**config.mk**
```make
export PLATFORM = asap7
export DESIGN_NAME = buzzer_seq_flat
export DESIGN_NICKNAME = d
export VERILOG_FILES = /design/src/rtl/buzzer_seq_if.sv /design/src/rtl/buzzer_seq.sv /design/src/flat_wrapper.sv
export SDC_FILE = /design/constraint.sdc
export NUM_CORES = 1
export LEC_CHECK = 0
export BUFFER_PORTS_ARGS = -buffer_cell BUFx3_ASAP7_75t_R
export CORE_ASPECT_RATIO = 0.6
export CORE_UTILIZATION = 45
export CORNER = WC
export DETAILED_ROUTE_END_ITERATION = 10
export PLACE_DENSITY = 0.8
export SYNTH_ARGS = -nofsm -noshare
export SYNTH_HDL_FRONTEND = slang
export SYNTH_SLANG_ARGS = --single-unit
```
**constraint.sdc**
```tcl
# times in ps, capacitances in fF
create_clock -name CLK -period 614 [get_ports CLK]
set_input_delay 122.8 -clock CLK [delete_from_list [all_inputs] [get_ports CLK]]
set_output_delay 122.8 -clock CLK [all_outputs]
set_load 5 [all_outputs]
```
**src/rtl/buzzer_seq_if.sv**
```systemverilog
// ---------------------------------------------------------------------------
// buzzer_seq_if
//    Groups the request/config inputs and the status outputs of the beep
//    sequencer into one bundle.
//    master : the requesting side (timebase/display logic or a testbench)
//    slave  : the sequencer itself
// Signals
//    trig        per-channel 1-cycle start pulse, index 0 = highest priority
//    stop        abort the sequence currently playing
//    half_period channel i tone half-period at [i*PW +: PW], 0 = silent burst
//    beep_cnt    channel i burst count at [i*CW +: CW], 0 = repeat forever
//    BUZZER      square-wave drive to the piezo
//    busy        high while a sequence is playing
//    active_ch   channel being played, meaningful while busy
//    done        1-cycle pulse when a sequence completes on its own
// ---------------------------------------------------------------------------
interface buzzer_seq_if #(
   parameter int N_CH = 2,
   parameter int PW   = 18,
   parameter int CW   = 4
);
   localparam int AW = (N_CH > 1) ? $clog2(N_CH) : 1;

   logic [N_CH-1:0]    trig;
   logic               stop;
   logic [N_CH*PW-1:0] half_period;
   logic [N_CH*CW-1:0] beep_cnt;
   logic               BUZZER;
   logic               busy;
   logic [AW-1:0]      active_ch;
   logic               done;

   modport master (
      output trig,
      output stop,
      output half_period,
      output beep_cnt,
      input  BUZZER,
      input  busy,
      input  active_ch,
      input  done
   );

   modport slave (
      input  trig,
      input  stop,
      input  half_period,
      input  beep_cnt,
      output BUZZER,
      output busy,
      output active_ch,
      output done
   );
endinterface

```
**src/rtl/buzzer_seq.sv**
```systemverilog
// ---------------------------------------------------------------------------
// buzzer_seq
//    Multi-channel beep sequencer owning the single piezo pin. Each request
//    channel starts a cadence of tone bursts: an ON slot playing a square wave
//    of the channel's half-period, followed by a silent OFF slot, repeated for
//    the channel's burst count (or forever when the count is 0). Lower channel
//    index wins and may pre-empt a running lower-priority sequence.
// Ports
//    CLK   system clock
//    nRST  asynchronous reset, active-low
//    bus   buzzer_seq_if slave modport (requests, config, BUZZER and status)
// All outputs come straight from registers.
// ---------------------------------------------------------------------------
module buzzer_seq #(
   parameter int N_CH     = 2,
   parameter int PW       = 18,
   parameter int CW       = 4,
   parameter int SLOT_CYC = 12000000,
   parameter int SW       = 24
) (
   input  logic          CLK,
   input  logic          nRST,
   buzzer_seq_if.slave   bus
);

   localparam int AW = (N_CH > 1) ? $clog2(N_CH) : 1;
   localparam logic [SW-1:0] SLOT_LAST = SW'(SLOT_CYC - 1);

   typedef enum logic [1:0] {
      IDLE = 2'd0,
      ON   = 2'd1,
      OFF  = 2'd2
   } state_t;

   state_t        state_q, state_d;
   logic [PW-1:0] hp_q, hp_d;
   logic [PW-1:0] tone_q, tone_d;
   logic [CW-1:0] rem_q, rem_d;
   logic          inf_q, inf_d;
   logic [SW-1:0] slot_q, slot_d;
   logic          buzz_q, buzz_d;
   logic          busy_q, busy_d;
   logic          done_q, done_d;
   logic [AW-1:0] ach_q, ach_d;

   logic          trigAny;
   logic [AW-1:0] winner;
   logic [PW-1:0] hpSel;
   logic [CW-1:0] cntSel;
   logic          accept;
   logic          slotLast;

   // Pick the lowest-index trig bit as the winner. Scanning from the top down
   // lets the last assignment (lowest index) take effect. A new request is
   // accepted when idle, or when it is the same or a higher-priority channel
   // than the one playing, which covers both restart and pre-emption.
   always_comb begin
      trigAny = |bus.trig;
      winner  = '0;
      for (int i = N_CH - 1; i >= 0; i--) begin
         if (bus.trig[i]) begin
            winner = AW'(i);
         end
      end
      hpSel    = bus.half_period[winner*PW +: PW];
      cntSel   = bus.beep_cnt[winner*CW +: CW];
      accept   = trigAny && ((state_q == IDLE) || (winner <= ach_q));
      slotLast = (slot_q == SLOT_LAST);
   end

   // State register and all datapath registers. Config is only captured on an
   // accepted request, so later changes on the config inputs are ignored.
   always_ff @(posedge CLK or negedge nRST) begin
      if (!nRST) begin
         state_q <= IDLE;
         hp_q    <= '0;
         tone_q  <= '0;
         rem_q   <= '0;
         inf_q   <= 1'b0;
         slot_q  <= '0;
         buzz_q  <= 1'b0;
         busy_q  <= 1'b0;
         done_q  <= 1'b0;
         ach_q   <= '0;
      end else begin
         state_q <= state_d;
         hp_q    <= hp_d;
         tone_q  <= tone_d;
         rem_q   <= rem_d;
         inf_q   <= inf_d;
         slot_q  <= slot_d;
         buzz_q  <= buzz_d;
         busy_q  <= busy_d;
         done_q  <= done_d;
         ach_q   <= ach_d;
      end
   end

   // Next-state logic. stop has absolute priority over any trig in the same
   // cycle. An accepted request always restarts tone and slot timing from zero
   // with BUZZER low, so a restart can never stretch a high phase. The last
   // cycle of an ON slot forces BUZZER low even if the tone would toggle then.
   // The infinite flag remembers a zero burst count, since rem_q alone cannot
   // tell "exhausted" from "repeat forever".
   always_comb begin
      state_d = state_q;
      hp_d    = hp_q;
      tone_d  = tone_q;
      rem_d   = rem_q;
      inf_d   = inf_q;
      slot_d  = slot_q;
      buzz_d  = buzz_q;
      done_d  = 1'b0;
      ach_d   = ach_q;

      if (bus.stop) begin
         state_d = IDLE;
         buzz_d  = 1'b0;
         tone_d  = '0;
         slot_d  = '0;
      end else if (accept) begin
         hp_d    = hpSel;
         rem_d   = cntSel;
         inf_d   = (cntSel == '0);
         ach_d   = winner;
         state_d = ON;
         tone_d  = '0;
         slot_d  = '0;
         buzz_d  = 1'b0;
      end else begin
         case (state_q)
            ON: begin
               if (slotLast) begin
                  state_d = OFF;
                  slot_d  = '0;
                  tone_d  = '0;
                  buzz_d  = 1'b0;
                  if (rem_q != '0) begin
                     rem_d = rem_q - 1'b1;
                  end
               end else begin
                  slot_d = slot_q + 1'b1;
                  if (hp_q == '0) begin
                     buzz_d = 1'b0;
                     tone_d = '0;
                  end else if (tone_q == (hp_q - 1'b1)) begin
                     buzz_d = ~buzz_q;
                     tone_d = '0;
                  end else begin
                     tone_d = tone_q + 1'b1;
                  end
               end
            end
            OFF: begin
               buzz_d = 1'b0;
               if (slotLast) begin
                  slot_d = '0;
                  tone_d = '0;
                  if (!inf_q && (rem_q == '0)) begin
                     state_d = IDLE;
                     done_d  = 1'b1;
                  end else begin
                     state_d = ON;
                  end
               end else begin
                  slot_d = slot_q + 1'b1;
               end
            end
            default: begin
               buzz_d = 1'b0;
            end
         endcase
      end

      busy_d = (state_d != IDLE);
   end

   // Outputs are driven directly from registers.
   always_comb begin
      bus.BUZZER    = buzz_q;
      bus.busy      = busy_q;
      bus.active_ch = ach_q;
      bus.done      = done_q;
   end

endmodule
```
**src/flat_wrapper.sv**
```systemverilog
// flat-port wrapper written by rule: the top's interface ports become plain ports
module buzzer_seq_flat 
#(
   parameter int N_CH     = 2,
   parameter int PW       = 18,
   parameter int CW       = 4,
   parameter int SLOT_CYC = 12000000,
   parameter int SW       = 24
)
  (CLK, nRST, bus_trig, bus_stop, bus_half_period, bus_beep_cnt, bus_BUZZER, bus_busy, bus_active_ch, bus_done);
  buzzer_seq_if #(.N_CH(N_CH), .PW(PW), .CW(CW)) bus_i ();
  input  logic CLK;
  input  logic nRST;
  input wire logic [$bits(bus_i.trig)-1:0] bus_trig;
  input wire logic [$bits(bus_i.stop)-1:0] bus_stop;
  input wire logic [$bits(bus_i.half_period)-1:0] bus_half_period;
  input wire logic [$bits(bus_i.beep_cnt)-1:0] bus_beep_cnt;
  output wire logic [$bits(bus_i.BUZZER)-1:0] bus_BUZZER;
  output wire logic [$bits(bus_i.busy)-1:0] bus_busy;
  output wire logic [$bits(bus_i.active_ch)-1:0] bus_active_ch;
  output wire logic [$bits(bus_i.done)-1:0] bus_done;
  assign bus_i.trig = bus_trig;
  assign bus_i.stop = bus_stop;
  assign bus_i.half_period = bus_half_period;
  assign bus_i.beep_cnt = bus_beep_cnt;
  assign bus_BUZZER = bus_i.BUZZER;
  assign bus_busy = bus_i.busy;
  assign bus_active_ch = bus_i.active_ch;
  assign bus_done = bus_i.done;
  buzzer_seq #(.N_CH(N_CH), .PW(PW), .CW(CW), .SLOT_CYC(SLOT_CYC), .SW(SW)) u_core (.CLK(CLK), .nRST(nRST), .bus(bus_i));
endmodule
```
==> reports/qor.yml, run 1 <==
outcome: "finished, final reports clean"
finalWirelength_um: 1454
tightest_slew_ps: 245.6
clock_skew_ps: 8.214
leakage_nw: 880.5
critPathKind: "reg -> reg"
grt_usage_pct: 8.593
yosysWarnings: 1
crit_fanout: 5
io_pins: 53
switching_share_pct: 34.65
crit_chain: "OR4x1 > OR5x1 > OR2x2 > OR5x1 > OR4x1 > BUFx3 > OR3x1 > XNOR2x2 > AND2x2"
synthesis.area_um2: 67.93
viasPerCell: 7.274
gr-total-overflow: 0
crit_arrival_ps: 676
die_width_um: 17.86
syn_avg_cell_area_um2: 0.1345
hp-start: "bus_trig[0]"
syn_inst: 505
ys_seq_area_share_pct: 39.62
drive_above_1_share_pct: 35.87
cp_num_buf_inv: 1
power.density_nw_per_um2: 2762
dieArea_um2: 205.7
drtIter0Drc: 174
place_congestion: 0.5827
worst_hold_slack_ps: 41.77
comb_power_share_pct: 27.6
reg2reg_depth: 9
r2r_start: "u_core.slot_q[1]"
numCtsBuffers: 9
grt_pass1_vias: 4833
p_switching_uw: 78.28
crit_required_ps: 679
grt_max_degree: 54
p_int_uw: 146.8
wire_per_inst_um: 1.973
finalCriticalPeriod_ps: 611.4
synth.most_common_cell: "DFFASRHQNx1"
min_path_cells: 2
synth_flop_cell: "DFFASRHQNx1"
max_freq_mhz: 1636
synth-async-reset-ratio_pct: 100.0
via_count: 5361
diodes: 0
yosys-top-cells-area: "DFFASRHQNx1 40%, AND3x1 6.8%, AO21x1 6.4%"
setup_viol: 0
worstSkewPairLatency_ps: 94
maxCapViolCount: 0
tritoncts: "done"
synth_cell_types: 30
dr.pass1.iters: 4
wl_m3_um: 631
grt_pass1_wl_um: 2338
wl_m4_um: 217
die_height_um: 11.52
r2r_slack_ps: 3
design_area_um2: 81.81
seq_power_share_pct: 38.2
hold_viol_final: 0
io_buffers: 52
cp-start-kind: "flop"
r2r-end: "u_core.slot_q[20]"
hold_class: "in -> reg"
fin_crit_sh_pct: 99.57
nets: 713
ir_drop_uv: 1171
cts.sinks: 71
grt_setup_unrepaired: "true"
cts_root_buffer: "BUFx4"
yosysTopAreaCell: "DFFASRHQNx1"
end_kind: "flop"
clkPwrFrac_pct: 34.2
slew_headroom_pct: 23.26
cts.path.max_buffers: 2
drc_errors: 0
ant_nets: 0
yosys.area.top_type_share_pct: 39.62
synth-seq-cells: 71
synth_commonest_cells: "71 x DFFASRHQNx1, 53 x AND3x1, 50 x AO21x1"
crit_slowest_cell: "DFFASRHQNx1"
fin_tns_setup_ps: 0
crit_path_max_incr_delay_ps: 98
core_region_area_um2: 145.2
m2Wirelength_um: 576
place_area_um2: 79.27
h-tree-depth: 3
hpwl_um: 1125
dpl.cell_count: 715
setup_slack_ps: 2.617
area_growth_pct: 20.43
path_delay_family: "simple AND/OR/NAND/NOR gates"
drv_slew: 0
num_rows: 34
initial_core_util_pct: 46.77
fin_cells: 737
clk_pin_slew_ps: 40
hold_end: "u_core.bus.active_ch"
place_ws_ps: 5.837
==> layout by cell type (no fill, tap or decap), types with 15 or more instances in the layout <==
| cell | count |
|---|---|
| DFFASRHQNx1 | 71 |
| TIEHIx1 | 71 |
| BUFx3 | 56 |
| AND3x1 | 52 |
| AO21x1 | 50 |
| BUFx2 | 48 |
| INVx1 | 43 |
| NAND2x1 | 33 |
| AND2x2 | 32 |
| OA21x2 | 26 |
| OR3x1 | 21 |
| NOR2x1 | 20 |
| XOR2x2 | 17 |
| OA211x2 | 15 |
==> per-stage QoR <==
step | power, mW | util [%]
floorplan | 0.1326 | -
global placement | 0.1482 | 54.58
detailed placement | 0.1495 | 54.58
CTS | 0.2257 | 56.03
global route | 0.2333 | 56.32
finish | 0.2259 | 56.32
==> power by group through the flow <==
stage                     clock (mW)  sequential (mW)  combinational (mW)
after global routing          0.0814           0.0866              0.0653
final                         0.0774           0.0863              0.0623
after floorplan                    0           0.0889              0.0437
after global placement             0           0.0881              0.0602
after CTS                     0.0782           0.0861              0.0615
after detailed placement           0           0.0882              0.0613
==> cell type report <==
cell class	count	area (um^2)
tap	68	1.983
sequential	71	26.91
clock inverter	4	0.6269
timing repair buffer	106	8.733
tie	71	3.106
fill	713	63.44
multi-input combinational	362	37.16
inverter	43	1.881
clock buffer	12	1.400
==> metal layers <==
metal | global-route usage, % | share of wire, % | up-vias
M7 | 0 | 0 | -
M6 | 0 | 0 | 0
M5 | 1.624 | 2.0 | 0
M4 | 3.419 | 15 | 33
M3 | 14.96 | 43 | 433
M2 | 22.46 | 40 | 2878
M1 | - | - | 2017
==> timing repair <==
action,4_1_cts,5_1_grt
pin swaps,0,3
setup buffers,1,5
gates resized for setup,1,3
hold buffers,0,0
setup endpoints to repair,5,20
==> flip-flops by register name, summed over array words and instances (netlist names) <==
signal / count
u_core.slot_q: 24
u_core.hp_q: 18
u_core.tone_q: 18
u_core.rem_q: 4
u_core.state_q: 2
u_core.bus.BUZZER: 1
u_core.bus.active_ch: 1
u_core.bus.busy: 1
u_core.bus.done: 1
u_core.inf_q: 1
==> logic make-up (layout without fill, tap and decap cells) <==
logic type	count (synthesis)	count (layout)	synth area share, %
AND/OR/NAND/NOR	206	206	27.88
AO/OA/AOI/OAI	125	125	19.30
flip-flops	71	71	39.62
buffers and inverters	71	165	5.817
XOR/XNOR	31	31	7.319
other	1	71	0.06439
==> worst max path at each step <==
stage                                start           endpoint  depth (start not counted)
after detailed placement  u_core.slot_q[3]  u_core.slot_q[20]                          9
final                     u_core.slot_q[1]  u_core.slot_q[20]                          9
after CTS                 u_core.slot_q[3]  u_core.slot_q[20]                          9
after global placement    u_core.slot_q[1]  u_core.slot_q[20]                          9
after global routing      u_core.slot_q[3]  u_core.slot_q[20]                          9
after floorplan           u_core.slot_q[0]  u_core.slot_q[22]                          9
Note: power is estimated with default switching activity, not from simulation.
==> inputs of run 2 (changes only) <==
--- a/config.mk
+++ b/config.mk
@@ -5,12 +5,12 @@
 export SDC_FILE = /design/constraint.sdc
 export NUM_CORES = 1
 export LEC_CHECK = 0
-export BUFFER_PORTS_ARGS = -buffer_cell BUFx3_ASAP7_75t_R
 export CORE_ASPECT_RATIO = 0.6
 export CORE_UTILIZATION = 45
 export CORNER = WC
 export DETAILED_ROUTE_END_ITERATION = 10
-export PLACE_DENSITY = 0.8
+export DONT_BUFFER_PORTS = 1
+export PLACE_DENSITY = 0.76
 export SYNTH_ARGS = -nofsm -noshare
 export SYNTH_HDL_FRONTEND = slang
 export SYNTH_SLANG_ARGS = --single-unit
==> reports/qor.yml, run 2 (same netlist as run 1, synthesis figures left out) <==
largest_register: "u_core.slot_q"
grt_pass1_wl_um: 2276
grt_usage_pct: 8.486
initial_core_util_pct: 46.77
nets: 653
clkPwrFrac_pct: 35.2
via_count: 5153
clock_skew_ps: 6.762
drive_above_1_share_pct: 29.39
core_region_area_um2: 145.2
tightest_slew_ps: 236.2
die_height_um: 11.52
grt_max_degree: 72
hpwl_um: 1096
grt_pass1_vias: 4660
largest_register_ffs: 24
viasPerCell: 7.612
hold_viol_final: 0
io_buffers: 0
layout_common_cells: "71 x DFFASRHQNx1, 71 x TIEHIx1, 52 x AND3x1"
die_width_um: 17.86
power.density_nw_per_um2: 2842
worst_hold_slack_ps: 14.88
dpl.cell_count: 657
slew_headroom_pct: 26.19
leakage_nw: 785.9
numCtsBuffers: 9
critPathKind: "reg -> reg"
cp-start-kind: "flop"
drc_errors: 0
area_growth_pct: 12.54
comb_power_share_pct: 25.1
crit_fanout: 3
wire_per_inst_um: 2.112
place_congestion: 0.5783
diodes: 0
cts.path.max_buffers: 2
outcome: "finished, final reports clean"
fin_cells: 677
p_int_uw: 142.5
cts.sinks: 71
io_pins: 53
drv_slew: 0
fin_tns_setup_ps: 0
h-tree-depth: 3
dr.pass1.iters: 4
top_regs: "u_core.slot_q x24, u_core.hp_q x18, u_core.tone_q x18"
max_freq_mhz: 1647
end_kind: "flop"
finalWirelength_um: 1430
maxCapViolCount: 0
finalCriticalPeriod_ps: 607.2
setup_viol: 0
switching_share_pct: 34.06
drtIter0Drc: 110
gr-total-overflow: 0
final_util_pct: 52.63
fin_crit_sh_pct: 98.89
ant_nets: 0
dieArea_um2: 205.7
cts_root_buffer: "BUFx4"
hold_class: "in -> reg"
clk_pin_slew_ps: 36
ir_drop_uv: 1166
grt_setup_unrepaired: "true"
tritoncts: "done"
worstSkewPairLatency_ps: 93
num_rows: 34
crit_required_ps: 680
crit_arrival_ps: 673
p_switching_uw: 73.98
seq_power_share_pct: 39.7
run 2: final timing paths:
| kind | from | end | slack (ps) | cells past startpoint |
|---|---|---|---|---|
| min in group asynchronous | nRST | u_core.bus.active_ch | 41 | 1 |
| max in group asynchronous | nRST | u_core.slot_q[5] | 520 | 1 |
| max reg2reg | u_core.slot_q[0] | u_core.slot_q[22] | 7 | 8 |
| max | u_core.slot_q[0] | u_core.slot_q[22] | 7 | 8 |
| min | bus_trig[0] | u_core.bus.active_ch | 15 | 1 |
| min reg2reg | u_core.bus.active_ch | u_core.bus.active_ch | 98 | 1 |
run 2: power groups by stage:
stage,sequential (mW),combinational (mW),clock (mW)
finish,0.0863,0.0546,0.0764
global route,0.0867,0.0575,0.0802
CTS,0.0863,0.0543,0.0766
detailed placement,0.0883,0.0519,0
global placement,0.0879,0.0510,0
floorplan,0.0889,0.0437,0
run 2: through the flow:
stage | worst slack [ps] | area, um^2 | total power [mW]
final | 6.799 | 76.44 | 0.2172
after global placement | 18.85 | 74.23 | 0.1389
after floorplan | -62.25 | 71.19 | 0.1326
after global routing | -5.081 | 76.44 | 0.2244
after detailed placement | 9.846 | 74.23 | 0.1402
after CTS | 3.356 | 76.20 | 0.2172
run 2: final cells by class:
class                           count  area [um^2]
Inverter                           43        1.881
Timing Repair Buffer               46        3.616
Sequential cell                    71        26.91
Multi-Input combinational cell    362        37.15
Fill cell                         722        68.80
Clock buffer                       12        1.473
Clock inverter                      4       0.3208
Tie cell                           71        3.106
Tap cell                           68        1.983
run 2: timing repair:
action / CTS / global route
endpoints found under the setup margin: 0 / 5
setup buffers: 0 / 3
hold endpoints to repair: 71 / 0
hold buffers: 1 / 0
run 2: layer usage:
layer / wire (um) / global-route usage [%]
M7: 0 / 0
M6: 0 / 0
M5: 23 / 1.406
M4: 212 / 3.683
M3: 624 / 15.07
M2: 570 / 21.70
run 2: worst max-delay path, stage by stage, from the launching register on:
cell and delay [ps]:
DFFASRHQNx1 100, OR4x1 68, OR5x1 66, OR2x2 41
OR5x1 82, OR4x1 64, OR5x1 79, XOR2x2 52
AND2x2 28
==> inputs of run 3 (changes only) <==
--- a/config.mk
+++ b/config.mk
@@ -5,9 +5,10 @@
 export SDC_FILE = /design/constraint.sdc
 export NUM_CORES = 1
 export LEC_CHECK = 0
-export CORE_ASPECT_RATIO = 0.6
+export ABC_CLOCK_PERIOD_IN_PS = 614
 export CORE_UTILIZATION = 45
 export CORNER = WC
+export CTS_BUF_LIST = BUFx4_ASAP7_75t_R BUFx8_ASAP7_75t_R
 export DETAILED_ROUTE_END_ITERATION = 10
 export DONT_BUFFER_PORTS = 1
 export PLACE_DENSITY = 0.76
==> reports/qor.yml, run 3 (same netlist as run 1, synthesis figures left out) <==
setup_slack_ps: 8.617
hold_viol_final: 0
place_area_um2: 75.50
worstSkewPairLatency_ps: 96
dr.pass1.iters: 4
p_total_uw: 206.7
hold_class: "in -> reg"
nets: 660
grt_max_degree: 72
multiInputGateArea_um2: 37.18
cts.sinks: 71
drtIter0Drc: 69
max_freq_mhz: 1652
hpwl_um: 1049
critPathKind: "reg -> reg"
numCtsBuffers: 9
maxCapViolCount: 0
place_congestion: 0.5617
crit_end: "u_core.slot_q[22]"
wire_per_inst_um: 1.911
r2r_start: "u_core.slot_q[1]"
h-tree-depth: 3
area_growth_pct: 13.80
crit_fanout: 3
die_height_um: 14.29
r2r-end: "u_core.slot_q[22]"
diodes: 0
power.density_nw_per_um2: 2674
io_buffers: 0
grt_pass1_wl_um: 2173
drv_slew: 0
clock_skew_ps: 7.634
clk_pin_slew_ps: 36
drive_above_1_share_pct: 30.41
dieArea_um2: 204.1
dpl.cell_count: 688
finalCriticalPeriod_ps: 605.4
end_kind: "flop"
num_rows: 45
grt_usage_pct: 8.150
tritoncts: "done"
fin_cells: 705
grt_setup_unrepaired: "true"
design_area_um2: 77.30
finalWirelength_um: 1347
largest_register: "u_core.slot_q"
io_pins: 53
via_count: 5019
crit_arrival_ps: 671
die_width_um: 14.29
core_region_area_um2: 148.9
cp-start-kind: "flop"
leakage_nw: 792.3
cts_root_buffer: "BUFx4"
slew_headroom_pct: 32.12
layout_common_cells: "71 x DFFASRHQNx1, 71 x TIEHIx1, 51 x AND3x1"
r2r_slack_ps: 9
grt_pass1_vias: 4662
fin_crit_sh_pct: 98.60
worstSetupStartpoint: "u_core.slot_q[1]"
reg2reg_depth: 8
tightest_slew_ps: 217.2
initial_core_util_pct: 45.61
gr-total-overflow: 0
place_ws_ps: 8.331
largest_register_ffs: 24
regArea_um2: 26.91
drc_errors: 0
top_regs: "u_core.slot_q x24, u_core.hp_q x18, u_core.tone_q x18"
viasPerCell: 7.119
outcome: "finished, final reports clean"
cts.path.max_buffers: 2
setup_viol: 0
ant_nets: 0
filler_cell_count: 753
crit_required_ps: 680
ir_drop_uv: 847.8
run 3: cell count changes in the layout (fill, tap and decap cells not counted), sizes merged:
cell,delta
INV,+1
BUF,+5
run 3: layout make-up:
| type | instances | area share (%) |
|---|---|---|
| clock buffer | 10 | 1.415 |
| clock inverter | 5 | 0.5281 |
| tap | 90 | 3.395 |
| inverter | 43 | 2.433 |
| timing repair buffer | 53 | 5.300 |
| tie | 71 | 4.017 |
| multi-input combinational | 362 | 48.10 |
| sequential | 71 | 34.82 |
run 3: worst max-delay path: stages (launching register included):
cell	delay, ps
DFFASRHQNx1	102
OR4x1	69
OR5x1	66
OR2x2	41
OR5x1	78
OR4x1	66
OR5x1	76
XOR2x2	52
AND2x2	28
run 3: worst min-delay path by stage:
stage,start,endpoint,slack [ps],cells after the start
global route,bus_trig[0],u_core.bus.active_ch,4,1
detailed placement,u_core.bus.active_ch,u_core.bus.active_ch,93,1
floorplan,u_core.bus.active_ch,u_core.bus.active_ch,88,1
finish,bus_trig[0],u_core.bus.active_ch,11,1
CTS,bus_trig[0],u_core.bus.active_ch,9,1
global placement,u_core.bus.active_ch,u_core.bus.active_ch,92,1
run 3: per-stage QoR:
step | util (%) | hold WS, ps | TNS (ps)
finish | 51.90 | 11.38 | 0
global route | 51.90 | 4.365 | -4.685
CTS | 51.82 | 9.155 | 0
detailed placement | 50.69 | 93.46 | 0
global placement | 50.69 | 91.70 | 0
floorplan | - | 87.56 | -474.0
run 3: routing by layer:
metal	up-vias	GRT usage [%]	wire, um
M7	-	0	0
M6	0	0	0
M5	2	2.312	43
M4	55	2.811	124
M3	310	17.17	703
M2	2742	17.29	475
M1	1910	-	-
run 3: report_power, final:
group / internal (mW) / switching, mW / total (mW)
clock network: 0.0279 / 0.0382 / 0.0662
logic: 0.0262 / 0.0277 / 0.0545
registers: 0.0795 / 0.00636 / 0.0861
total: 0.134 / 0.0723 / 0.207
run 3: what timing repair did:
action,4_1_cts,5_1_grt
hold buffers,1,0
hold endpoints to repair,71,0
endpoints found under the setup margin,0,19
setup buffers,0,1
